==> src/rtl/router_term_src.sv <==
// rtl/router_term_src.sv - terminal-side packet source: packet assembly, FWFT FIFO, status flags
// Optional feature macro: ROUTER_SRC_SELF_DST_CHK_EN (reject packets addressed to this terminal)
module router_term_src #(
  parameter int ROWS    = 4,
  parameter int COLUMS  = 4,
  parameter int PCK_SZ  = 40,
  parameter int N_TERMS = 2*ROWS+2*COLUMS,
  parameter int TERM_ID = 0,
  parameter int DEPTH   = 8,
  parameter int TIMEOUT = 128
) (
  input  logic                       clk,
  input  logic                       reset,
  input  logic                       wr_en,
  input  logic [5:0]                 wr_dst,
  input  logic [PCK_SZ-21:0]         wr_payload,
  output logic                       wr_ack,
  output logic [PCK_SZ-1:0]          data_out_i_in,
  output logic                       pndng_i_in,
  input  logic                       popin,
  output logic [$clog2(DEPTH):0]     count,
  output logic                       full,
  input  logic                       clr_err,
  output logic                       err_ovf,
  output logic                       err_dst,
  output logic                       err_pop,
  output logic                       stall
);

  localparam int AW = $clog2(DEPTH);
  localparam int CW = AW + 1;
  localparam int WW = $clog2(TIMEOUT + 1);
  localparam logic [6:0] NT = 7'(N_TERMS);

  logic [PCK_SZ-1:0] mem [DEPTH];
  logic [AW-1:0]     wr_ptr;
  logic [AW-1:0]     rd_ptr;
  logic [7:0]        seq;
  logic [WW-1:0]     wait_cnt;
  logic              dst_ok;
  logic              push;
  logic              pop;
  logic              ovf_set;
  logic              dst_set;
  logic              pop_set;
  logic              stall_set;
  logic              wait_inc;
  logic [PCK_SZ-1:0] pkt;

  // Destination validity, optionally excluding self-addressed packets
  always_comb begin
    dst_ok = ({1'b0, wr_dst} < NT);
`ifdef ROUTER_SRC_SELF_DST_CHK_EN
    if (wr_dst == 6'(TERM_ID)) dst_ok = 1'b0;
`else
    dst_ok = dst_ok & 1'b1;
`endif
  end

  // Handshake decode and flag-set conditions; full is the registered occupancy view
  always_comb begin
    full       = (count == CW'(DEPTH));
    pndng_i_in = (count != '0);
    push       = wr_en & ~full & dst_ok;
    wr_ack     = push;
    pop        = popin & pndng_i_in;
    ovf_set    = wr_en & full;
    dst_set    = wr_en & ~full & ~dst_ok;
    pop_set    = popin & ~pndng_i_in;
    wait_inc   = pndng_i_in & ~popin;
    stall_set  = wait_inc & (wait_cnt >= WW'(TIMEOUT - 1));
    pkt        = {wr_dst, 6'(TERM_ID), seq, wr_payload};
    data_out_i_in = pndng_i_in ? mem[rd_ptr] : '0;
  end

  // Packet storage; contents past the head are don't-care, so no reset is needed
  always_ff @(posedge clk) begin
    if (push) mem[wr_ptr] <= pkt;
  end

  // Pointers, occupancy and sequence number
  always_ff @(posedge clk or posedge reset) begin
    if (reset) begin
      wr_ptr <= '0;
      rd_ptr <= '0;
      count  <= '0;
      seq    <= '0;
    end else begin
      if (push) begin
        wr_ptr <= wr_ptr + AW'(1);
        seq    <= seq + 8'd1;
      end
      if (pop) rd_ptr <= rd_ptr + AW'(1);
      if (push && !pop)      count <= count + CW'(1);
      else if (pop && !push) count <= count - CW'(1);
    end
  end

  // Head wait counter: counts unserved pending cycles, saturating at the stall threshold
  always_ff @(posedge clk or posedge reset) begin
    if (reset) begin
      wait_cnt <= '0;
    end else if (!wait_inc) begin
      wait_cnt <= '0;
    end else if (wait_cnt < WW'(TIMEOUT)) begin
      wait_cnt <= wait_cnt + WW'(1);
    end
  end

  // Sticky status flags; a set condition overrides a same-cycle clear
  always_ff @(posedge clk or posedge reset) begin
    if (reset) begin
      err_ovf <= 1'b0;
      err_dst <= 1'b0;
      err_pop <= 1'b0;
      stall   <= 1'b0;
    end else begin
      err_ovf <= ovf_set   | (err_ovf & ~clr_err);
      err_dst <= dst_set   | (err_dst & ~clr_err);
      err_pop <= pop_set   | (err_pop & ~clr_err);
      stall   <= stall_set | (stall & ~clr_err);
    end
  end

endmodule

==> config.mk <==
export PLATFORM = asap7
export DESIGN_NAME = router_term_src
export DESIGN_NICKNAME = d
export VERILOG_FILES = /design/src/rtl/router_term_src.sv
export SDC_FILE = /design/constraint.sdc
export NUM_CORES = 1
export LEC_CHECK = 0
export ABC_AREA = 1
export BUFFER_PORTS_ARGS = -buffer_cell BUFx3_ASAP7_75t_R
export CELL_PAD_IN_SITES_DETAIL_PLACEMENT = 1
export CELL_PAD_IN_SITES_GLOBAL_PLACEMENT = 2
export CORE_UTILIZATION = 40
export CORNER = WC
export DETAILED_ROUTE_END_ITERATION = 8
export GPL_ROUTABILITY_DRIVEN = 1
export PLACE_DENSITY = 0.78
export SYNTH_ARGS = -nofsm -noshare
export SYNTH_HDL_FRONTEND = slang
export SYNTH_SLANG_ARGS = --single-unit
==> constraint.sdc <==
# times in ps, capacitances in fF
create_clock -name clk -period 1480 [get_ports clk]
set_input_delay 296 -clock clk [delete_from_list [all_inputs] [get_ports clk]]
set_output_delay 296 -clock clk [all_outputs]
set_load 1 [all_outputs]
==> metrics.txt, run 1 <==
io pins 82; Core Area 517 um2; Critical Path RT 1184 ps; FMAX 0.983 GHz; first-pass GRT wire length 6630 um; final hold slack 74.7 ps; ys async rst share 0.0993; placed cell count 1707; DRT Pass-1 Iters 4; post-DP HPWL 2520 um; CTS clk-pin slew, worst paths 23 ps; worst path bufs/invs 3; worst skew pair latency 131 ps; Netlist cell types 36; post-synthesis register bit count 302; Relative slew margins 0.159; deepest clock path buffer count 3; crit path time final 1017 ps; Nets 1593; crit-path most repeated cell NOR2x1; number of buffers inserted by port buffering 75; hold_buf cts 0; share of cells above drive strength 1 0.112; max-slew violation count 0; Mapped Area 209 um2; startpoint types register; largest cells by area after synthesis DFFHQNx1 (38%), OAI21x1 (14%), AO21x1 (13%); outcome completed; initial core utilization 0.404; highest routed layer M5; setup TNS 0 ps; Die ar. 617 um2; row count 84; Post-Layout Cell Count 1743; Worst setup EP type output port; syn_area_per_cell 0.134 um2; RSZ-0062 raised after global routing no; GPL Wtd Cong 0.518; post-synth top area cell DFFHQNx1; GRT Overall Usage 0.0825; max_cap viols 0; Post-CTS Resized 0; routed length on M2 1860 um; Worst EP arrival 721 ps; sequential area share after synthesis 0.435; vias in the first global route 12700; endpoints failing setup 0; routed wl M4 216 um; Final ANT Viol Nets 0; Fillers 3071; Critical Path Max Stage Delay 151 ps; Worst Path Max Fanout 20; number of remaining DRC errors 0; area grow syn2layout 5.54%; Die Ht 24.8 um; postcts setup bufs 0; warnings from Yosys 1; CP max-delay cell BUFx2; Final period util 0.687; DR iter-0 viols 194; final instance area 220 um2; htree depth 1; Hold Path Class register to register; Total Wirelength 4190 um; peak supply drop 1.62 mV; LEAKAGE 2.32 uW; root buffer cell BUFx8; Post-DP Area 211 um2; top_reg_cell synth DFFHQNx1; Die X-Extent 24.8 um; via count 13000; total power 1030 uW; Power Density 4670 nW/um2; CP top delay family buffers and inverters; clk_skew 14.7 ps; CTS Sinks 302; CTS Buf Count 20; critical-path cell list NAND2x1 -> NOR2x1 -> INVx3 -> BUFx2 -> OAI21x1 -> NOR2x1 -> BUFx3; Synth Instances 1562; DR WL M3 2050 um; worst-margin pin slew 269 ps; post-synth top area share 0.380; Routed WL per cell 2.40 um; GRT overflow 0; Antenna diodes 0; critical path class register to output port; final hold violations 0; most frequent cells after synthesis AO21x1 (315), DFFHQNx1 (272), NAND2x1 (260); most common cell in the netlist AO21x1; CTS tree done; average via count per standard cell 7.48; pin count of the biggest net entering global routing 97
[state kept, by name, summed over array words and instances, names as in the netlist]
signal    cells
mem         272
seq           8
wait_cnt      8
count         4
rd_ptr        3
wr_ptr        3
err_dst       1
err_ovf       1
err_pop       1
stall         1
[kinds of logic (layout without fill, tap and decap cells)]
kind of cell	after synthesis	after routing	synth area share
AOI/OAI and AO/OA	586	586	0.283
and+or+nand+nor	470	470	0.203
DFF	302	302	0.435
other	2	36	0.000419
xor gates and xnor gates	15	15	0.0115
buffers and inverters	186	165	0.0664
adders and majority gates	1	1	0.000978
[worst reg2reg max path, stage by stage (launching register included)]
cell and delay [ps]:
DFFASRHQNx1 115, NAND2x1 67, OAI21x1 35, NOR2x2 65
NAND2x2 82, NOR2x2 124, BUFx3 151, NAND2x1 69
OAI21x1 19
[layer usage]
layer  up-vias  track usage
M1        5151            -
M2        7469        0.202
M3         356        0.170
M4          70       0.0142
M5           0       0.0131
M6           0            0
M7           -            0
[path summary, 6_finish.rpt]
path	start	end	slack [ps]	cells past startpoint
setup / recovery	count[1]	data_out_i_in[26]	463	7
hold / removal	mem[2][6]	mem[2][6]	75	1
setup reg to reg	count[1]	mem[7][19]	717	8
hold reg to reg	mem[2][6]	mem[2][6]	75	1
max in group asynchronous	reset	wait_cnt[5]	1213	2
min in group asynchronous	reset	seq[1]	213	2
[layout by cell type (no fill, tap or decap), drive strengths merged, types with 2 or more instances in the layout]
| master | instances |
|---|---|
| AND2 | 5 |
| AND3 | 56 |
| AO21 | 315 |
| AO32 | 2 |
| AOI21 | 6 |
| BUF | 119 |
| DFFASRHQN | 30 |
| DFFHQN | 272 |
| INV | 45 |
| NAND2 | 263 |
| NAND3 | 5 |
| NOR2 | 124 |
| NOR3 | 2 |
| OA21 | 13 |
| OAI21 | 246 |
| OR3 | 4 |
| OR4 | 9 |
| TIEHI | 30 |
| TIELO | 6 |
| XOR2 | 14 |
[layout make-up]
cell class / count / area, um2 / share of cell area
multi-input cells: 1072 / 104 / 0.472
flip-flops and latches: 302 / 90.7 / 0.412
clock buffers: 29 / 8.28 / 0.0376
repair buffers: 90 / 8.06 / 0.0366
well taps: 168 / 4.90 / 0.0223
inverters: 39 / 1.91 / 0.00867
tie cells: 36 / 1.57 / 0.00715
clock inverters: 7 / 0.773 / 0.00351
[stage by stage]
step           setup WS (ps)  utilization
3_3_place_gp             549        0.408
5_1_grt                  422        0.426
3_5_place_dp             542        0.408
4_1_cts                  451        0.426
6_report                 463        0.426
2_1_floorplan            710            -
[power breakdown]
part / switching [uW] / internal (uW) / leakage, uW
logic: 211 / 219 / 1.20
clock network: 70.2 / 94.5 / 0.188
registers: 70.3 / 360 / 0.941
total: 352 / 673 / 2.32
Power figures use the tool's default switching activity.
==> run 2: changes to the inputs <==
--- a/config.mk
+++ b/config.mk
@@ -5,7 +5,7 @@
 export SDC_FILE = /design/constraint.sdc
 export NUM_CORES = 1
 export LEC_CHECK = 0
-export ABC_AREA = 1
+export ABC_AREA = 0
 export BUFFER_PORTS_ARGS = -buffer_cell BUFx3_ASAP7_75t_R
 export CELL_PAD_IN_SITES_DETAIL_PLACEMENT = 1
 export CELL_PAD_IN_SITES_GLOBAL_PLACEMENT = 2
@@ -13,7 +13,7 @@
 export CORNER = WC
 export DETAILED_ROUTE_END_ITERATION = 8
 export GPL_ROUTABILITY_DRIVEN = 1
-export PLACE_DENSITY = 0.78
+export PLACE_DENSITY = 0.79
 export SYNTH_ARGS = -nofsm -noshare
 export SYNTH_HDL_FRONTEND = slang
 export SYNTH_SLANG_ARGS = --single-unit
==> constraint.sdc (replaced) <==
# times in ps, capacitances in fF
create_clock -name clk -period 970 [get_ports clk]
set_input_delay 194 -clock clk [delete_from_list [all_inputs] [get_ports clk]]
set_output_delay 194 -clock clk [all_outputs]
set_load 1 [all_outputs]
==> metrics.txt, run 2 <==
GRT overflow 0 (unchanged); commonest non-fill, non-tap cells in the layout DFFHQNx1 (272), NAND2x1 (174), AO21x1 (174); Power Density 6730 nW/um2 (+44%); FMAX 1.15 GHz; most common cell in the netlist DFFHQNx1; Nets 1606 (+0.82%); Synth Instances 1545 (-1.1%); number of buffers inserted by port buffering 75 (unchanged); number of remaining DRC errors 0 (unchanged); max_cap viols 0 (unchanged); DR iter-0 viols 232 (+20%); Total Wirelength 4250 um (+1.4%); io pins 82 (unchanged); Post-Layout Cell Count 1750 (+0.40%); deepest clock path buffer count 3 (unchanged); r2r setup slk 316 ps (-401 ps); Worst EP arrival 676 ps (-45 ps); top_reg_cell synth DFFHQNx1; setup TNS 0 ps (unchanged); area grow syn2layout 6.27%; Relative slew margins 0.223 (+0.0642); endpoints failing setup 0 (unchanged); post-synth top area cell DFFHQNx1; average via count per standard cell 7.34 (-2.0%); max reg flops 272 (unchanged); Mapped Area 202 um2 (-3.3%); CTS Buf Count 19 (-5.0%); Hold Path Class register to register; startpoint types register; Worst Path Max Fanout 21 (+5.0%); final instance area 214 um2 (-2.7%); via count 12800 (-1.6%); LEAKAGE 2.59 uW (+11%); htree depth 1 (unchanged); warnings from Yosys 1 (unchanged); Final period util 0.897; RR Endpoint mem[0][19]; DRT Pass-1 Iters 4 (unchanged); ys async rst share 0.0993 (unchanged); Biggest register mem; post-DP HPWL 2540 um (+1.0%); sequential area share after synthesis 0.450 (+0.0151); syn_area_per_cell 0.131 um2 (-2.3%); initial core utilization 0.406 (+0.00274); row count 82 (-2.4%); RSZ-0062 raised after global routing no; GRT Overall Usage 0.0861 (+0.00360); hold_buf cts 0 (unchanged); Die X-Extent 24.5 um (-1.6%); hold_sp mem[4][27]; Final ANT Viol Nets 0 (unchanged); post-synthesis register bit count 302 (unchanged); most common cell after layout, fill and taps aside DFFHQNx1; pin count of the biggest net entering global routing 96 (-1.0%); Routed WL per cell 2.43 um (+1.0%); postcts setup bufs 0 (unchanged); share of cells above drive strength 1 0.332 (+0.219); post-synth top area share 0.393 (+0.0132); max-slew violation count 0 (unchanged); first-pass GRT wire length 6550 um (-1.2%); final hold slack 79.2 ps (+4.58 ps); critical path class register to output port; RR Startpoint count[2]; most frequent cells after synthesis DFFHQNx1 (272), AO21x1 (174), NAND2x1 (174); vias in the first global route 12200 (-3.8%); Netlist cell types 38 (+5.6%); GPL Wtd Cong 0.528 (+1.9%); placed cell count 1717 (+0.59%); post-route setup slack 100 ps (-363 ps); Post-CTS Resized 0 (unchanged); R2R depth 7 (-1); Die ar. 598 um2 (-3.1%); biggest regs mem: 272 flops, seq: 8 flops, wait_cnt: 8 flops; Antenna diodes 0 (unchanged); worst-margin pin slew 249 ps (-20.5 ps); largest cells by area after synthesis DFFHQNx1 (39%), OA211x2 (7.9%), AO21x1 (7.5%); hold endpoint mem[4][27]; clk_skew 11.0 ps (-3.75 ps); Die Ht 24.5 um (-1.6%); hold path cells 1 (unchanged); final hold violations 0 (unchanged); Worst setup EP type output port; outcome completed; crit path time final 870 ps; Core Area 496 um2 (-4.0%); CTS tree done; worst skew pair latency 127 ps (-4 ps); root buffer cell BUFx8; peak supply drop 2.19 mV (+35%); CTS clk-pin slew, worst paths 23 ps (about the same); Post-DP Area 206 um2 (-2.2%); DP Worst Slack 226 ps (-316 ps); Critical Path RT 776 ps (-408 ps); CTS Sinks 302 (unchanged)
[run 2: where the power goes]
part           switching [uW]  total (uW)  internal, uW
combinational             252         583           330
sequential               94.4         630           535
clock                     103         231           127
total                     449        1440           992
[run 2: layer usage]
metal,wire length [um],GRT usage,vias to the layer above,share of wire
M3,2050,0.178,382,0.48
M7,0,0,-,0
M6,0,0,0,0
M2,1890,0.208,7321,0.44
M4,206,0.0166,80,0.049
M5,99,0.0144,0,0.023
M1,-,-,5055,-
[run 2: final cells by class]
cell class                      instances  area [um2]
Fill cell                            3031         282
Multi-Input combinational cell        963        94.0
Sequential cell                       302        90.7
Timing Repair Buffer                   95        8.44
Clock buffer                           29        7.45
Inverter                              157        6.94
Tap cell                              164        4.78
Tie cell                               36        1.57
Clock inverter                          4       0.365
[run 2: critical path, cell delays in order, from the launching register on]
cell and delay [ps]:
DFFASRHQNx1 118, INVx1 44, NOR2x1 75, BUFx2 96
OA211x2 82, OR4x1 65, AND2x2 35, BUFx3 29
[run 2: how the worst max path moves through the flow]
stage / slack (ps) / to / start / depth (start not counted)
2_1_floorplan: 397 / data_out_i_in[10] / rd_ptr[0] / 6
3_3_place_gp: 234 / data_out_i_in[5] / rd_ptr[0] / 7
3_5_place_dp: 226 / data_out_i_in[5] / rd_ptr[0] / 7
4_1_cts: 86 / data_out_i_in[5] / rd_ptr[0] / 7
5_1_grt: 68 / data_out_i_in[5] / rd_ptr[0] / 7
6_report: 100 / data_out_i_in[5] / rd_ptr[0] / 7
[run 2: logic make-up (layout without fill, tap and decap cells)]
family          Yosys count  count (layout)  synth area share
compound gates          410             410             0.209
xor+xnor                 17              17            0.0135
fa+ha+maj                 1               1           0.00101
buf+inv                 278             285            0.0834
flops                   302             302             0.450
other cells               2              36          0.000434
simple gates            535             535             0.243
[run 2: per-stage QoR]
stage,power (uW),util
after floorplan,1110,-
after detailed placement,1230,0.416
after CTS,1450,0.432
after global routing,1500,0.432
after global placement,1220,0.416
final,1440,0.432
==> run 3: changes to the inputs <==
--- a/config.mk
+++ b/config.mk
@@ -7,13 +7,12 @@
 export LEC_CHECK = 0
 export ABC_AREA = 0
 export BUFFER_PORTS_ARGS = -buffer_cell BUFx3_ASAP7_75t_R
-export CELL_PAD_IN_SITES_DETAIL_PLACEMENT = 1
-export CELL_PAD_IN_SITES_GLOBAL_PLACEMENT = 2
+export CORE_MARGIN = 1.2
 export CORE_UTILIZATION = 40
 export CORNER = WC
 export DETAILED_ROUTE_END_ITERATION = 8
 export GPL_ROUTABILITY_DRIVEN = 1
-export PLACE_DENSITY = 0.79
+export PLACE_DENSITY = 0.57
 export SYNTH_ARGS = -nofsm -noshare
 export SYNTH_HDL_FRONTEND = slang
 export SYNTH_SLANG_ARGS = --single-unit
==> metrics.txt, run 3 (synthesized netlist as in run 2, its figures left out) <==
setup TNS 0 ps (unchanged); Worst Path Max Fanout 50 (+140%); Final ANT Viol Nets 0 (unchanged); max_cap viols 0 (unchanged); worst-margin pin slew 254 ps (+5.09 ps); DP Worst Slack 243 ps (+16.7 ps); Routed WL per cell 2.39 um (-1.4%); area grow syn2layout 6.54%; outcome completed; GPL Wtd Cong 0.526 (-0.42%); commonest non-fill, non-tap cells in the layout DFFHQNx1 (272), NAND2x1 (174), AO21x1 (174); DR WL M3 1980 um (-3.7%); Final Core Density 0.434 (+0.00213); Antenna diodes 0 (unchanged); Biggest register mem; initial core utilization 0.407 (+0.000981); FMAX 1.16 GHz (+0.47%); Total Wirelength 4190 um (-1.2%); Nets 1607 (+0.062%); Die ar. 618 um2 (+3.3%); Relative slew margins 0.207 (-0.0159); clk_skew 9.81 ps (-1.16 ps); deepest clock path buffer count 3 (unchanged); r2r setup slk 343 ps (+27 ps); number of remaining DRC errors 0 (unchanged); row count 82 (unchanged); htree depth 1 (unchanged); final hold slack 79.1 ps (-0.112 ps); endpoints failing setup 0 (unchanged); routed length on M2 1890 um (+0.26%); critical path class register to output port; average via count per standard cell 7.28 (-0.79%); Final period util 0.892 (-0.00419); GRT Overall Usage 0.0810 (-0.00507); CTS Buf Count 19 (unchanged); Power Density 6750 nW/um2 (+0.23%); hold_buf cts 0 (unchanged); DR iter-0 viols 268 (+16%); placed cell count 1718 (+0.058%); share of cells above drive strength 1 0.332 (+0.000842); GRT overflow 0 (unchanged); postcts setup bufs 0 (unchanged); Worst setup EP type output port; CTS Sinks 302 (unchanged); Post-CTS Resized 0 (unchanged); CTS clk-pin slew, worst paths 23 ps (about the same); RSZ-0062 raised after global routing no; max reg flops 272 (unchanged); first-pass GRT wire length 6390 um (-2.5%); routed wl M4 216 um (+4.9%); DRT Pass-1 Iters 4 (unchanged); Critical Path RT 776 ps (about the same); pin count of the biggest net entering global routing 67 (-30%); LEAKAGE 2.59 uW (about the same); vias in the first global route 11700 (-4.3%); biggest regs mem: 272 flops, seq: 8 flops, wait_cnt: 8 flops; most common cell after layout, fill and taps aside DFFHQNx1; Worst EP arrival 672 ps (-4 ps); worst skew pair latency 126 ps (about the same); Hold Path Class register to register; post-DP HPWL 2340 um (-8.0%); number of buffers inserted by port buffering 75 (unchanged); startpoint types register; Post-Layout Cell Count 1752 (+0.11%); max-slew violation count 0 (unchanged); via count 12800 (-0.68%); root buffer cell BUFx8; Core Area 495 um2 (-0.24%); final hold violations 0 (unchanged); io pins 82 (unchanged); post-route setup slack 104 ps (+4.07 ps); CTS tree done; peak supply drop 1.89 mV (-13%); crit path time final 866 ps (-4.07 ps); Die Ht 24.9 um (+1.6%); Die X-Extent 24.9 um (+1.6%)
==> run 3: worst paths after layout <==
check	start	end	cells after the start
hold / removal	mem[4][23]	mem[4][23]	1
hold reg to reg	mem[4][23]	mem[4][23]	1
setup reg to reg	count[2]	mem[6][24]	6
max in group asynchronous	reset	wr_ptr[0]	2
min in group asynchronous	reset	seq[7]	2
setup / recovery	rd_ptr[1]	data_out_i_in[16]	6
==> run 3: stage by stage <==
stage | total power, uW | instance area [um2]
finish | 1450 | 215
global route | 1510 | 215
CTS | 1460 | 215
detailed placement | 1230 | 206
global placement | 1220 | 206
floorplan | 1110 | 203
==> run 3: power by group <==
| group | switching (uW) | total (uW) | internal (uW) |
|---|---|---|---|
| clock network | 105 | 238 | 132 |
| logic | 250 | 583 | 331 |
| registers | 94.2 | 630 | 535 |
| total | 449 | 1450 | 998 |
==> run 3: metal layers <==
layer,part of all wire,up-vias,track usage
M5,0.026,0,0.0145
M1,-,5058,-
M7,0,-,0
M6,0,0,0
M3,0.47,436,0.162
M2,0.45,7174,0.204
M4,0.052,83,0.0139
==> run 3: worst max-delay path, stage by stage (launching register included) <==
cell and delay (ps):
DFFASRHQNx1 187, BUFx5 126, NAND2x1 26, OA211x2 59, OR4x1 63, AND2x2 33
BUFx3 29
==> run 3: final cells by class <==
type / instances / area [um2]
clock buffer: 29 / 7.68
tie: 36 / 1.57
inverter: 157 / 6.94
timing repair buffer: 96 / 8.40
clock inverter: 5 / 0.714
sequential: 302 / 90.7
tap: 164 / 4.78
fill: 2504 / 280
multi-input combinational: 963 / 94.0
